### config.mk
export PLATFORM = asap7
export DESIGN_NAME = codec_config_seq
export DESIGN_NICKNAME = d
export VERILOG_FILES = /design/src/rtl/codec_cfg_pkg.sv /design/src/rtl/i2c_tick_gen.sv /design/src/rtl/codec_config_seq.sv
export SDC_FILE = /design/constraint.sdc
export NUM_CORES = 1
export LEC_CHECK = 0
export BUFFER_PORTS_ARGS = -buffer_cell BUFx3_ASAP7_75t_R
export CAP_MARGIN = 15
export CORE_ASPECT_RATIO = 0.6
export CORE_MARGIN = 3
export CORE_UTILIZATION = 60
export CORNER = BC
export DETAILED_ROUTE_END_ITERATION = 6
export PLACE_DENSITY = 0.78
export SYNTH_ARGS = -nofsm -noshare
export SYNTH_HDL_FRONTEND = slang
export SYNTH_SLANG_ARGS = --single-unit
### constraint.sdc
# times in ps, capacitances in fF
create_clock -name clk -period 490 [get_ports clk]
set_input_delay 24.5 -clock clk [delete_from_list [all_inputs] [get_ports clk]]
set_output_delay 24.5 -clock clk [all_outputs]
set_load 2 [all_outputs]
### src/rtl/codec_cfg_pkg.sv
`default_nettype none
// ============================================================================
// Package     : codec_cfg_pkg
// Description : Shared types and the register table for the codec setup
//               sequencer.
// Revision    : 1.0 - initial release
// ============================================================================
package codec_cfg_pkg;

    typedef enum logic [2:0] {
        IDLE  = 3'd0,
        START = 3'd1,
        BYTE  = 3'd2,
        ACK   = 3'd3,
        STOP  = 3'd4,
        GAP   = 3'd5,
        FIN   = 3'd6,
        ERR   = 3'd7
    } cfg_state_t;

    typedef struct packed {
        logic [6:0] reg_addr;
        logic [8:0] data;
    } cfg_entry_t;

    localparam int N_REGS = 10;

    // The activation word (index 10) only goes out when N_REGS is raised to 11.
    function automatic cfg_entry_t cfg_entry(input logic [3:0] idx);
        cfg_entry_t e;
        case (idx)
            4'd0:    e = {7'h0F, 9'h000};
            4'd1:    e = {7'h00, 9'h017};
            4'd2:    e = {7'h01, 9'h017};
            4'd3:    e = {7'h02, 9'h079};
            4'd4:    e = {7'h03, 9'h079};
            4'd5:    e = {7'h04, 9'h012};
            4'd6:    e = {7'h05, 9'h000};
            4'd7:    e = {7'h06, 9'h000};
            4'd8:    e = {7'h07, 9'h042};
            4'd9:    e = {7'h08, 9'h000};
            4'd10:   e = {7'h09, 9'h001};
            default: e = '0;
        endcase
        return e;
    endfunction

endpackage
`default_nettype wire

### src/rtl/i2c_tick_gen.sv
`default_nettype none
// ============================================================================
// Module      : i2c_tick_gen
// Description : Quarter-period divider; one-cycle tick every CLK_DIV clocks
//               while enabled, counter parked at zero otherwise.
// Revision    : 1.0 - initial release
// ============================================================================
module i2c_tick_gen #(
    parameter int CLK_DIV = 125
) (
    input  logic clk,
    input  logic reset,
    input  logic enable,
    output logic tick
);

    localparam int C_CW = (CLK_DIV > 1) ? $clog2(CLK_DIV) : 1;

    logic [C_CW-1:0] r_cnt;
    logic            w_wrap;

    assign w_wrap = (r_cnt == C_CW'(CLK_DIV - 1));
    assign tick   = enable && w_wrap;

    always_ff @(posedge clk or posedge reset) begin
        if (reset) begin
            r_cnt <= '0;
        end else if (!enable || w_wrap) begin
            r_cnt <= '0;
        end else begin
            r_cnt <= r_cnt + C_CW'(1);
        end
    end

endmodule
`default_nettype wire

### src/rtl/codec_config_seq.sv
`default_nettype none
// ============================================================================
// Module      : codec_config_seq
// Description : Writes the codec register table over I2C (open-drain
//               enables), one START/3 bytes/STOP transaction per entry.
// Revision    : 1.0 - initial release
// ============================================================================
module codec_config_seq #(
    parameter int         CLK_DIV  = 125,
    parameter logic [6:0] DEV_ADDR = 7'h1A,
    parameter int         N_REGS   = codec_cfg_pkg::N_REGS
) (
    input  logic       clk,
    input  logic       reset,
    input  logic       start,
    output logic       busy,
    output logic       done,
    output logic       error,
    output logic [3:0] err_idx,
    output logic       scl_oe,
    output logic       sda_oe,
    input  logic       sda_i
);

    import codec_cfg_pkg::*;

    cfg_state_t r_state, w_state_nxt;
    logic       r_busy, r_done, r_error, r_scl_oe, r_sda_oe, r_nack;
    logic       w_busy_nxt, w_done_nxt, w_error_nxt, w_scl_nxt, w_sda_nxt, w_nack_nxt;
    logic [3:0] r_err_idx, r_idx, w_err_idx_nxt, w_idx_nxt;
    logic [1:0] r_byte_cnt, r_q, w_byte_cnt_nxt, w_q_nxt;
    logic [2:0] r_bit_cnt, r_cnt, w_bit_cnt_nxt, w_cnt_nxt;
    logic [7:0] r_shift, w_shift_nxt;
    cfg_entry_t w_entry;
    logic       w_tick;

    i2c_tick_gen #(.CLK_DIV(CLK_DIV)) u_tick (
        .clk    (clk),
        .reset  (reset),
        .enable (r_busy),
        .tick   (w_tick)
    );

    assign w_entry = cfg_entry(r_idx);

    // Line enables only move on a tick, so each quarter is glitch-free.
    always_comb begin
        w_state_nxt    = r_state;
        w_busy_nxt     = r_busy;
        w_done_nxt     = r_done;
        w_error_nxt    = r_error;
        w_err_idx_nxt  = r_err_idx;
        w_scl_nxt      = r_scl_oe;
        w_sda_nxt      = r_sda_oe;
        w_idx_nxt      = r_idx;
        w_byte_cnt_nxt = r_byte_cnt;
        w_bit_cnt_nxt  = r_bit_cnt;
        w_q_nxt        = r_q;
        w_cnt_nxt      = r_cnt;
        w_shift_nxt    = r_shift;
        w_nack_nxt     = r_nack;
        case (r_state)
            IDLE: begin
                if (start) begin
                    w_state_nxt   = START;
                    w_busy_nxt    = 1'b1;
                    w_done_nxt    = 1'b0;
                    w_error_nxt   = 1'b0;
                    w_err_idx_nxt = 4'd0;
                    w_idx_nxt     = 4'd0;
                    w_cnt_nxt     = 3'd0;
                    w_nack_nxt    = 1'b0;
                end
            end
            START: begin
                if (w_tick) begin
                    if (r_cnt == 3'd0) begin
                        w_sda_nxt = 1'b1;
                        w_cnt_nxt = 3'd1;
                    end else if (r_cnt == 3'd1) begin
                        w_cnt_nxt = 3'd2;
                    end else begin
                        w_scl_nxt      = 1'b1;
                        w_cnt_nxt      = 3'd0;
                        w_q_nxt        = 2'd0;
                        w_bit_cnt_nxt  = 3'd7;
                        w_byte_cnt_nxt = 2'd0;
                        w_shift_nxt    = {DEV_ADDR, 1'b0};
                        w_state_nxt    = BYTE;
                    end
                end
            end
            BYTE: begin
                if (w_tick) begin
                    case (r_q)
                        2'd0: begin
                            w_scl_nxt = 1'b1;
                            w_sda_nxt = ~r_shift[7];
                            w_q_nxt   = 2'd1;
                        end
                        2'd1: w_q_nxt = 2'd2;
                        2'd2: begin
                            w_scl_nxt = 1'b0;
                            w_q_nxt   = 2'd3;
                        end
                        2'd3: begin
                            w_q_nxt     = 2'd0;
                            w_shift_nxt = {r_shift[6:0], 1'b0};
                            if (r_bit_cnt == 3'd0) begin
                                w_state_nxt = ACK;
                            end else begin
                                w_bit_cnt_nxt = r_bit_cnt - 3'd1;
                            end
                        end
                    endcase
                end
            end
            ACK: begin
                if (w_tick) begin
                    case (r_q)
                        2'd0: begin
                            w_scl_nxt = 1'b1;
                            w_sda_nxt = 1'b0;
                            w_q_nxt   = 2'd1;
                        end
                        2'd1: w_q_nxt = 2'd2;
                        2'd2: begin
                            w_scl_nxt = 1'b0;
                            w_q_nxt   = 2'd3;
                            if (sda_i) begin
                                w_nack_nxt    = 1'b1;
                                w_err_idx_nxt = r_idx;
                            end
                        end
                        2'd3: begin
                            w_q_nxt = 2'd0;
                            if (r_nack || (r_byte_cnt == 2'd2)) begin
                                w_cnt_nxt   = 3'd0;
                                w_state_nxt = STOP;
                            end else begin
                                w_byte_cnt_nxt = r_byte_cnt + 2'd1;
                                w_bit_cnt_nxt  = 3'd7;
                                w_shift_nxt    = (r_byte_cnt == 2'd0) ?
                                                 {w_entry.reg_addr, w_entry.data[8]} :
                                                 w_entry.data[7:0];
                                w_state_nxt    = BYTE;
                            end
                        end
                    endcase
                end
            end
            STOP: begin
                if (w_tick) begin
                    if (r_cnt == 3'd0) begin
                        w_scl_nxt = 1'b1;
                        w_sda_nxt = 1'b1;
                        w_cnt_nxt = 3'd1;
                    end else if (r_cnt == 3'd1) begin
                        w_scl_nxt = 1'b0;
                        w_cnt_nxt = 3'd2;
                    end else begin
                        w_sda_nxt = 1'b0;
                        w_cnt_nxt = 3'd0;
                        if (r_nack) begin
                            w_state_nxt = ERR;
                        end else if (r_idx == 4'(N_REGS - 1)) begin
                            w_state_nxt = FIN;
                        end else begin
                            w_state_nxt = GAP;
                        end
                    end
                end
            end
            GAP: begin
                if (w_tick) begin
                    if (r_cnt == 3'd7) begin
                        w_cnt_nxt   = 3'd0;
                        w_idx_nxt   = r_idx + 4'd1;
                        w_state_nxt = START;
                    end else begin
                        w_cnt_nxt = r_cnt + 3'd1;
                    end
                end
            end
            FIN: begin
                w_done_nxt  = 1'b1;
                w_busy_nxt  = 1'b0;
                w_state_nxt = IDLE;
            end
            ERR: begin
                w_error_nxt = 1'b1;
                w_busy_nxt  = 1'b0;
                w_state_nxt = IDLE;
            end
            default: w_state_nxt = IDLE;
        endcase
    end

    always_ff @(posedge clk or posedge reset) begin
        if (reset) begin
            r_state    <= IDLE;
            r_busy     <= 1'b0;
            r_done     <= 1'b0;
            r_error    <= 1'b0;
            r_err_idx  <= 4'd0;
            r_scl_oe   <= 1'b0;
            r_sda_oe   <= 1'b0;
            r_idx      <= 4'd0;
            r_byte_cnt <= 2'd0;
            r_bit_cnt  <= 3'd0;
            r_q        <= 2'd0;
            r_cnt      <= 3'd0;
            r_shift    <= 8'd0;
            r_nack     <= 1'b0;
        end else begin
            r_state    <= w_state_nxt;
            r_busy     <= w_busy_nxt;
            r_done     <= w_done_nxt;
            r_error    <= w_error_nxt;
            r_err_idx  <= w_err_idx_nxt;
            r_scl_oe   <= w_scl_nxt;
            r_sda_oe   <= w_sda_nxt;
            r_idx      <= w_idx_nxt;
            r_byte_cnt <= w_byte_cnt_nxt;
            r_bit_cnt  <= w_bit_cnt_nxt;
            r_q        <= w_q_nxt;
            r_cnt      <= w_cnt_nxt;
            r_shift    <= w_shift_nxt;
            r_nack     <= w_nack_nxt;
        end
    end

    assign busy    = r_busy;
    assign done    = r_done;
    assign error   = r_error;
    assign err_idx = r_err_idx;
    assign scl_oe  = r_scl_oe;
    assign sda_oe  = r_sda_oe;

endmodule
`default_nettype wire
==> out/summary.txt, run 1 <==
Status: complete, no violations
Routed len/inst: 2.00 um
Reg area: 15.9 um^2
Post-synth top flop: DFFASRHQNx1
TNS Setup: 0 ps
First-pass detailed-route iteration total: 4
Final-layout fill cell count: 361
Mapped cell area: 42.0 um^2
Setup violators final: 0
Initial Util: 62.9%
Cts repair resizes: 0
Final core utilization: 68.9%
Synthesis-to-finish area growth: 9.55%
Synth warnings: 1
P_leak: 24.6 nW
Share of flip-flops with an asynchronous set or reset after synthesis: 100%
CTS max path bufs: 2
Worst hold path class: primary input to asynchronous set/reset pin
Row count: 23
Pin count of the biggest net entering global routing: 25
Final Hold Fails: 0
Share of cells above drive strength 1: 25.7%
#FFs+latches synth: 42
Reg2reg setup slack: 160 ps
GP Congestion: 0.586
Vias: 3082
Routed WL: 830 um
Total Power: 0.590 mW
Syn avg cell area: 0.131 um^2
RSZ-0062 raised after global routing: false
Vias in the first global route: 2690
Nets: 373
Worst slew pin tran: 149 ps
TritonCTS buffer count: 5
Power per standard cell area: 12800 mW/mm^2
Grt ovf: 0
Io pins: 13
Critical path class: flop to flop
Clock tree from TritonCTS: built
Clock Latency Late Sink: 43 ps
Clock Skews: 2.70 ps
Crit share post-route: 67.3%
Sink Count: 42
Starting DRT DRC Count: 111
Sequential fraction of the synthesis area: 37.9%
Final HPWL DP: 630 um
Core area: 66.7 um^2
Worst EP arrival: 368 ps
Yosys cell types: 42
Die footprint: 210 um^2
Fin crit period: 330 ps
Final Max Tran Viols: 0
Die height: 12.5 um
Setup Buffers After CTS: 0
Number of nets with antenna violations after routing: 0
Multi-input gate area: 22.9 um^2
Startpoint class of the critical path: flop
Syn Inst Count: 321
Die W: 16.8 um
FMAX: 3030 MHz
Critical path data required time: 529 ps
First-pass GRT wire length: 1350 um
Drc violations: 0
Maximum vdd drop: 7110 uV
Worst-path clk slew: 17 ps
Max-slew headroom: 53.4%
MaxCap Viol Count: 0
Max H-tree Level: 2
Critical Path End Type: flop
Root Buffer: BUFx4
Buffers on Ports: 12
Max Fanout on Critical Path: 16
Avg Vias per Cell: 7.43
Diode count: 0
GRT Total Usage: 4.78%
-- synth_stat cells, types with 2 or more instances --
| master | number | area [um^2] |
|---|---|---|
| DFFASRHQNx1 | 42 | 15.9 |
| INVx1 | 35 | 1.53 |
| NAND2x1 | 35 | 3.06 |
| OA21x2 | 28 | 2.86 |
| AO21x1 | 26 | 2.27 |
| AND3x1 | 24 | 2.10 |
| AND2x2 | 18 | 1.57 |
| OR3x1 | 17 | 1.49 |
| OAI21x1 | 11 | 1.28 |
| NOR2x1 | 9 | 0.787 |
| BUFx2 | 8 | 0.583 |
| AOI21x1 | 7 | 0.816 |
| OR4x1 | 7 | 0.714 |
| AO32x1 | 6 | 0.700 |
| BUFx3 | 4 | 0.350 |
| OR2x2 | 4 | 0.350 |
| XOR2x2 | 4 | 0.642 |
| OA211x2 | 3 | 0.350 |
| OR4x2 | 3 | 0.350 |
| XNOR2x2 | 3 | 0.481 |
| AND4x1 | 2 | 0.204 |
| BUFx6f | 2 | 0.292 |
| NAND3x1 | 2 | 0.321 |
| OAI22x1 | 2 | 0.292 |
| OR5x1 | 2 | 0.233 |
-- state kept, by name, summed over array words and instances, names as in the netlist --
name and count:
done 1, r_q 2, r_bit_cnt 3, r_byte_cnt 2, r_idx 4, r_cnt 3, err_idx 4, r_nack 1
u_tick.r_cnt 7, r_state 3, error 1, scl_oe 1, r_shift 8, sda_oe 1, busy 1
-- per-layer routing --
| layer | GRT usage [%] | up-vias | wire [um] |
|---|---|---|---|
| M5 | 0.586 | 0 | 5 |
| M4 | 2.45 | 8 | 131 |
| M7 | 0 | - | 0 |
| M3 | 8.14 | 226 | 355 |
| M1 | - | 1156 | - |
| M2 | 12.1 | 1692 | 338 |
| M6 | 0 | 0 | 0 |
-- worst max-delay path, stage by stage, from the launching register on --
cell and delay, ps:
DFFASRHQNx1 85, INVx1 53, AND3x1 40, AO21x1 24
OR4x1 65, OR4x1 40, AND2x4 16
-- kinds of logic after synthesis --
| group | share of synthesized area, % |
|---|---|
| other | 0.104 |
| flip-flops | 37.9 |
| buffers and inverters | 7.33 |
| AND/OR/NAND/NOR | 28.9 |
| AO/OA/AOI/OAI | 22.6 |
| XOR/XNOR | 3.09 |
-- final timing paths --
check | start | end | depth (start not counted)
setup / recovery | r_state[0] | r_shift[4] | 6
hold / removal | reset | error | 4
setup reg to reg | r_state[0] | r_shift[4] | 6
hold reg to reg | sda_oe | sda_oe | 1
max in group asynchronous | reset | r_shift[4] | 5
min in group clk | sda_i | err_idx[2] | 4
-- metrics by stage --
stage	area [um^2]	std cells	hold slack (ps)	setup slack [ps]
2_1_floorplan	43.8	362	36.9	269
3_3_place_gp	44.7	405	38.7	176
3_5_place_dp	45.3	407	39.7	169
4_1_cts	46.0	415	8.37	166
5_1_grt	46.0	415	7.69	156
6_report	46.0	415	8.28	160
-- where the power goes --
group	switching (mW)	internal [mW]	leakage, nW
Clock	0.0396	0.0298	0.468
Sequential	0.0534	0.139	4.50
Combinational	0.167	0.161	19.6
Total	0.260	0.329	24.6
-- area by class of cell --
cell class	instances	share of cell area, %
timing repair buffer	15	3.71
tie	42	3.99
sequential	42	34.6
tap	46	2.92
clock buffer	7	1.43
multi-input combinational	227	49.9
inverter	36	3.46
-- cells in the final DEF (no fill, tap or decap), types with 2 or more instances in the layout --
| master | instances |
|---|---|
| NAND3x1 | 2 |
| NOR2x1 | 9 |
| AND4x1 | 2 |
| BUFx3 | 12 |
| OR5x1 | 2 |
| AO32x1 | 6 |
| OR4x1 | 7 |
| OR4x2 | 3 |
| OR2x2 | 4 |
| OA211x2 | 3 |
| XOR2x2 | 4 |
| OAI22x1 | 2 |
| TIEHIx1 | 42 |
| OR3x1 | 17 |
| BUFx2 | 3 |
| AO21x1 | 26 |
| OA21x2 | 28 |
| AND3x1 | 24 |
| AOI21x1 | 7 |
| XNOR2x2 | 3 |
| NAND2x1 | 35 |
| OAI21x1 | 11 |
| DFFASRHQNx1 | 42 |
| BUFx4 | 5 |
| AND2x2 | 18 |
| INVx1 | 35 |
-- what timing repair did --
item,in CTS,in global routing
endpoints found under the setup margin,0,0
hold buffers,1,0
endpoints found under the hold margin,21,0
No activity file was read; power rests on OpenSTA's default activity.
==> run 2: changes to the inputs <==
Clock period 490 ps to 317 ps, I/O delays scaled along.
==> run 2 against run 1 <==
Cell count up 1.7%; utilization rose by 0.70 points; maximum frequency rose by 25%; sequential share of layout area is 0.35 points lower; critical path type unchanged; largest cell class unchanged.
==> out/summary.txt, run 2 (same netlist as run 1, synthesis figures left out) <==
Crit path from: r_state[0]
Drc violations: 0 (unchanged)
Grt ovf: 0 (unchanged)
Nets: 379 (+1.6%)
Worst slew pin tran: 138 ps (-11.8 ps)
DRT M2 WL: 331 um (-2.1%)
Core area: 66.7 um^2 (unchanged)
CP max-delay cell: DFFASRHQNx1
Io pins: 13 (unchanged)
Final Hold Fails: 0 (unchanged)
Die height: 12.5 um (unchanged)
Setup violators final: 0 (unchanged)
Worst EP arrival: 293 ps (-76 ps)
TNS Setup: 0 ps (unchanged)
Vias in the first global route: 2723 (+1.2%)
WHS: 2.21 ps (-6.07 ps)
M3 wire len: 360 um (+1.4%)
Maximum vdd drop: 11200 uV (+57%)
Final-layout fill cell count: 380 (+5.3%)
Routed len/inst: 1.98 um (-0.95%)
First-pass GRT wire length: 1340 um (-0.89%)
TritonCTS buffer count: 5 (unchanged)
Avg Vias per Cell: 7.39 (-0.45%)
# hold bufs at CTS: 0 (-1)
Status: complete, no violations
Max reg flops: 8 (unchanged)
Vias: 3120 (+1.2%)
Share of cells above drive strength 1: 27.1% (+1.4 points)
Buf+Inv Stages, Crit Path: 2 (+1)
GRT Total Usage: 4.74% (-0.040 points)
Buffers on Ports: 12 (unchanged)
CTS max path bufs: 2 (unchanged)
Synthesis-to-finish area growth: 10.7%
Final worst slack: 54.1 ps (-106 ps)
Total Power: 0.961 mW (+63%)
Setup Buffers After CTS: 0 (unchanged)
Critical path class: flop to flop
Row count: 23 (unchanged)
Crit share post-route: 82.9% (+16 points)
Worst hold path class: primary input to asynchronous set/reset pin
Cts repair resizes: 0 (unchanged)
Max-slew headroom: 57.0% (+3.7 points)
Starting DRT DRC Count: 106 (-4.5%)
Number of nets with antenna violations after routing: 0 (unchanged)
Power per standard cell area: 20700 mW/mm^2 (+61%)
Reg with most FFs: r_shift
Die W: 16.8 um (unchanged)
Final HPWL DP: 651 um (+3.4%)
Critical path data required time: 347 ps (-182 ps)
Clock Skews: 4.00 ps (+1.30 ps)
R2r startpoint: r_state[0]
First-pass detailed-route iteration total: 4 (unchanged)
Die footprint: 210 um^2 (unchanged)
Most frequent cells in the layout: DFFASRHQNx1, TIEHIx1, INVx1, NAND2x1, OA21x2
Worst path cell trace: INVx1 > AND3x1 > AO21x1 > OR4x1 > BUFx3 > NAND2x1 > OA21x2
Critical Path End Type: flop
MaxCap Viol Count: 0 (unchanged)
Diode count: 0 (unchanged)
Fin crit period: 263 ps (-66.7 ps)
P_leak: 25.1 nW (+2.2%)
DP Worst Slack: 61.2 ps (-108 ps)
RSZ-0062 raised after global routing: false
M4 WL post-DR: 140 um (+6.9%)
Clock Latency Late Sink: 44 ps (about the same)
Placed insts: 414 (+1.7%)
Worst-path clk slew: 20 ps (+3 ps)
Pin count of the biggest net entering global routing: 23 (-8.0%)
Routed WL: 836 um (+0.72%)
Biggest regs: r_shift: 8 flops, u_tick.r_cnt: 7 flops
GP Congestion: 0.580 (-1.0%)
Post-layout instance area: 46.5 um^2 (+1.0%)
Max H-tree Level: 2 (unchanged)
Dpl cell area: 45.5 um^2 (+0.45%)
Final core utilization: 69.6% (+0.70 points)
FMAX: 3800 MHz (+25%)
Initial Util: 62.9% (unchanged)
Final Max Tran Viols: 0 (unchanged)
Sink Count: 42 (unchanged)
Finished Layout Cells: 422 (+1.7%)
Max Fanout on Critical Path: 9 (-7)
Clock tree from TritonCTS: built
Max incr delay on CP: 65 ps (-20 ps)
Top delay family on crit path: simple AND/OR/NAND/NOR gates
Root Buffer: BUFx4
Startpoint class of the critical path: flop
[run 2: worst reg2reg max path: cells and delay by family, from the launching register on]
kind | cells | stage delay, ps
compound gates | 2 | 37
buf+inv | 2 | 65
flops | 1 | 65
simple gates | 3 | 84
[run 2: path summary, 6_finish.rpt]
path | slack, ps | cells past startpoint | endpoint
setup / recovery | 54 | 7 | r_shift[2]
max in group asynchronous | 245 | 3 | r_shift[4]
hold / removal | 2 | 2 | err_idx[2]
min in group clk | 13 | 4 | err_idx[2]
setup reg to reg | 54 | 7 | r_shift[2]
hold reg to reg | 39 | 1 | sda_oe
[run 2: routing by layer]
metal | up-vias | track usage (%) | share of wire, %
M2 | 1707 | 12.1 | 40
M1 | 1169 | - | -
M7 | - | 0 | 0
M5 | 0 | 0.528 | 0.48
M4 | 5 | 2.37 | 17
M3 | 239 | 8.09 | 43
M6 | 0 | 0 | 0
[run 2: final cells by class]
| cell class | instances | area (um^2) | share of cell area [%] |
|---|---|---|---|
| clock buffer | 8 | 0.991 | 2.13 |
| multi-input combinational | 227 | 22.9 | 49.4 |
| sequential | 42 | 15.9 | 34.3 |
| timing repair buffer | 21 | 1.84 | 3.95 |
| tap | 46 | 1.34 | 2.89 |
| inverter | 36 | 1.59 | 3.42 |
| tie | 42 | 1.84 | 3.95 |
[run 2: report_power, final]
part	internal (mW)	switching [mW]
Sequential	0.214	0.0547
Combinational	0.257	0.293
Clock	0.0772	0.0640
Total	0.549	0.412
==> run 3: changes to the inputs <==
Settings changed: ABC_AREA from default to 1.
Clock period 317 ps to 270 ps, I/O delays scaled along.
==> run 3 against run 2 <==
Non-clock buffer count shrank 3; sequential share of layout area is 2.8 points lower; routed wire length grew 6.2%; largest cell class unchanged; cell count up 11%; first-iteration DRC count is 44% lower; utilization shrank 0.51 points; sequential power grew 28%; final area grew 8.8%; largest power group unchanged; total power increased by 44%; via count grew 4.6%; global-route usage increased by 0.26 points; synthesized cell count up 13%.
==> out/summary.txt, run 3 <==
TNS Setup: 0 ps (unchanged)
Reg with most FFs: r_shift
Startpoint class of the critical path: flop
Starting DRT DRC Count: 59 (-44%)
Synth top cells by count: NAND2x1, INVx1, DFFASRHQNx1
Share of cells above drive strength 1: 18.6% (-8.5 points)
Initial Util: 63.1% (+0.18 points)
Post-synth top area cell: DFFASRHQNx1
CP max-delay cell: DFFASRHQNx1
Max H-tree Level: 2 (unchanged)
Cts repair resizes: 0 (unchanged)
Critical path data required time: 298 ps (-48 ps)
Clock tree from TritonCTS: built
Number of nets with antenna violations after routing: 0 (unchanged)
RSZ-0062 raised after global routing: false
Final Max Tran Viols: 0 (unchanged)
DP Worst Slack: 25.4 ps (-35.8 ps)
Routed len/inst: 1.90 um (-4.0%)
Sink Count: 42 (unchanged)
Routed WL: 888 um (+6.2%)
Status: complete, no violations
P_leak: 27.0 nW (+7.2%)
Area contributors post-synth: DFFASRHQNx1, NAND2x1, OAI21x1
Vias: 3263 (+4.6%)
Clock Skews: 4.01 ps (+0.00796 ps)
Max-slew headroom: 65.9% (+8.9 points)
Final core utilization: 69.1% (-0.51 points)
Power per standard cell area: 27400 mW/mm^2 (+33%)
Cell with the most instances after synthesis: NAND2x1
First-pass GRT wire length: 1460 um (+9.3%)
Most frequent cells in the layout: NAND2x1, INVx1, DFFASRHQNx1, TIEHIx1, AO21x1
Final worst slack: 16.6 ps (-37.5 ps)
Max Fanout on Critical Path: 11 (+2)
Die height: 12.8 um (+2.5%)
Worst slew pin tran: 109 ps (-28.4 ps)
Worst path cell trace: NAND2x2 > NAND2x1 > INVx1 > NAND2x1 > NOR2x2 > NAND2x2 > NAND2x1 > OAI21x1
Most common cell on crit path: NAND2x1
Post-synth top flop: DFFASRHQNx1
Critical Path End Type: flop
Die W: 17.3 um (+3.1%)
Most common library cell in the layout ignoring fill and taps: NAND2x1
Nets: 422 (+11%)
MaxCap Viol Count: 0 (unchanged)
Synth warnings: 1 (unchanged)
Buffers on Ports: 12 (unchanged)
Grt ovf: 0 (unchanged)
Worst EP arrival: 282 ps (-11 ps)
Drc violations: 0 (unchanged)
Io pins: 13 (unchanged)
Clock Latency Late Sink: 44 ps (about the same)
Final Hold Fails: 0 (unchanged)
Fin crit period: 253 ps (-9.53 ps)
Syn avg cell area: 0.127 um^2 (-2.5%)
Diode count: 0 (unchanged)
Die footprint: 222 um^2 (+5.7%)
GRT Total Usage: 5.01% (+0.26 points)
Setup Buffers After CTS: 0 (unchanged)
TritonCTS buffer count: 5 (unchanged)
Mapped cell area: 46.1 um^2 (+9.9%)
Final-layout fill cell count: 409 (+7.6%)
#FFs+latches synth: 42 (unchanged)
Biggest regs: r_shift: 8 flops, u_tick.r_cnt: 7 flops
FMAX: 3950 MHz (+3.8%)
Setup violators final: 0 (unchanged)
Max reg flops: 8 (unchanged)
Syn Inst Count: 362 (+13%)
Root Buffer: BUFx4
Yosys cell types: 31 (-26%)
Max incr delay on CP: 73 ps (+8 ps)
Vias in the first global route: 2877 (+5.7%)
Pin count of the biggest net entering global routing: 43 (+87%)
Worst hold path class: primary input to asynchronous set/reset pin
GP Congestion: 0.601 (+3.7%)
Core area: 73.1 um^2 (+9.6%)
Avg Vias per Cell: 6.99 (-5.5%)
CTS max path bufs: 2 (unchanged)
Post-synth top area share: 34.5% (-3.4 points)
Maximum vdd drop: 14500 uV (+30%)
Crit share post-route: 93.9% (+11 points)
Final HPWL DP: 712 um (+9.3%)
Buf+Inv Stages, Crit Path: 1 (-1)
First-pass detailed-route iteration total: 4 (unchanged)
Row count: 24 (+4.3%)
Synthesis-to-finish area growth: 9.55%
Sequential fraction of the synthesis area: 34.5% (-3.4 points)
Critical path class: flop to flop
Top delay family on crit path: simple AND/OR/NAND/NOR gates
Share of flip-flops with an asynchronous set or reset after synthesis: 100% (unchanged)
Worst-path clk slew: 20 ps (about the same)
## run 3: cell families (layout without fill, tap and decap cells)
| kind of cell | Yosys count | in the layout | share of synthesized area [%] |
|---|---|---|---|
| simple gates | 164 | 164 | 35.5 |
| compound gates | 88 | 88 | 19.9 |
| buf+inv | 62 | 78 | 8.19 |
| flops | 42 | 42 | 34.5 |
| xor+xnor | 5 | 5 | 1.74 |
| other cells | 1 | 42 | 0.0948 |
## run 3: worst register-to-register path, stage delays in order (launching register included)
cell	delay, ps
DFFASRHQNx1	73
NAND2x2	25
NAND2x1	21
INVx1	17
NAND2x1	24
NOR2x2	21
NAND2x2	33
NAND2x1	17
OAI21x1	7
## run 3: what timing repair did
action	4_1_cts	5_1_grt
hold buffers	2	0
hold endpoints to repair	8	0
endpoints found under the setup margin	0	0
## run 3: layout make-up
class                           count  area (um^2)  area share (%)
Sequential cell                    42         15.9            31.5
Tap cell                           48         1.40            2.77
Multi-Input combinational cell    257         26.4            52.2
Inverter                           52         2.45            4.85
Timing Repair Buffer               18         1.55            3.06
Tie cell                           42         1.84            3.64
Clock buffer                        8        0.991            1.96
## run 3: path summary, 6_finish.rpt
kind	startpoint	end	slack, ps	cells after the start
setup reg to reg	r_state[1]	r_shift[7]	17	8
hold reg to reg	error	error	49	2
max in group asynchronous	reset	r_state[0]	231	4
hold / removal	reset	r_cnt[2]	4	4
setup / recovery	r_state[1]	r_shift[7]	17	8
min in group clk	start	busy	13	4
## run 3: routing by layer
layer,track usage (%),routed length (um)
M2,13.7,375
M3,7.77,359
M4,2.48,147
M5,0.598,6
M6,0,0
M7,0,0
## run 3: through the flow
stage | power [mW] | hold slack (ps) | instances | area (um^2)
6_report | 1.39 | 4.33 | 467 | 50.5
5_1_grt | 1.43 | 9.39 | 467 | 50.5
4_1_cts | 1.38 | 9.98 | 467 | 50.5
3_5_place_dp | 1.22 | 45.4 | 457 | 49.4
3_3_place_gp | 1.21 | 44.5 | 457 | 49.4
2_1_floorplan | 1.17 | 30.9 | 403 | 47.9
## run 3: power breakdown
part / internal [mW] / switching [mW] / total (mW)
clock network: 0.0906 / 0.0768 / 0.167
logic: 0.309 / 0.566 / 0.875
registers: 0.269 / 0.0743 / 0.344
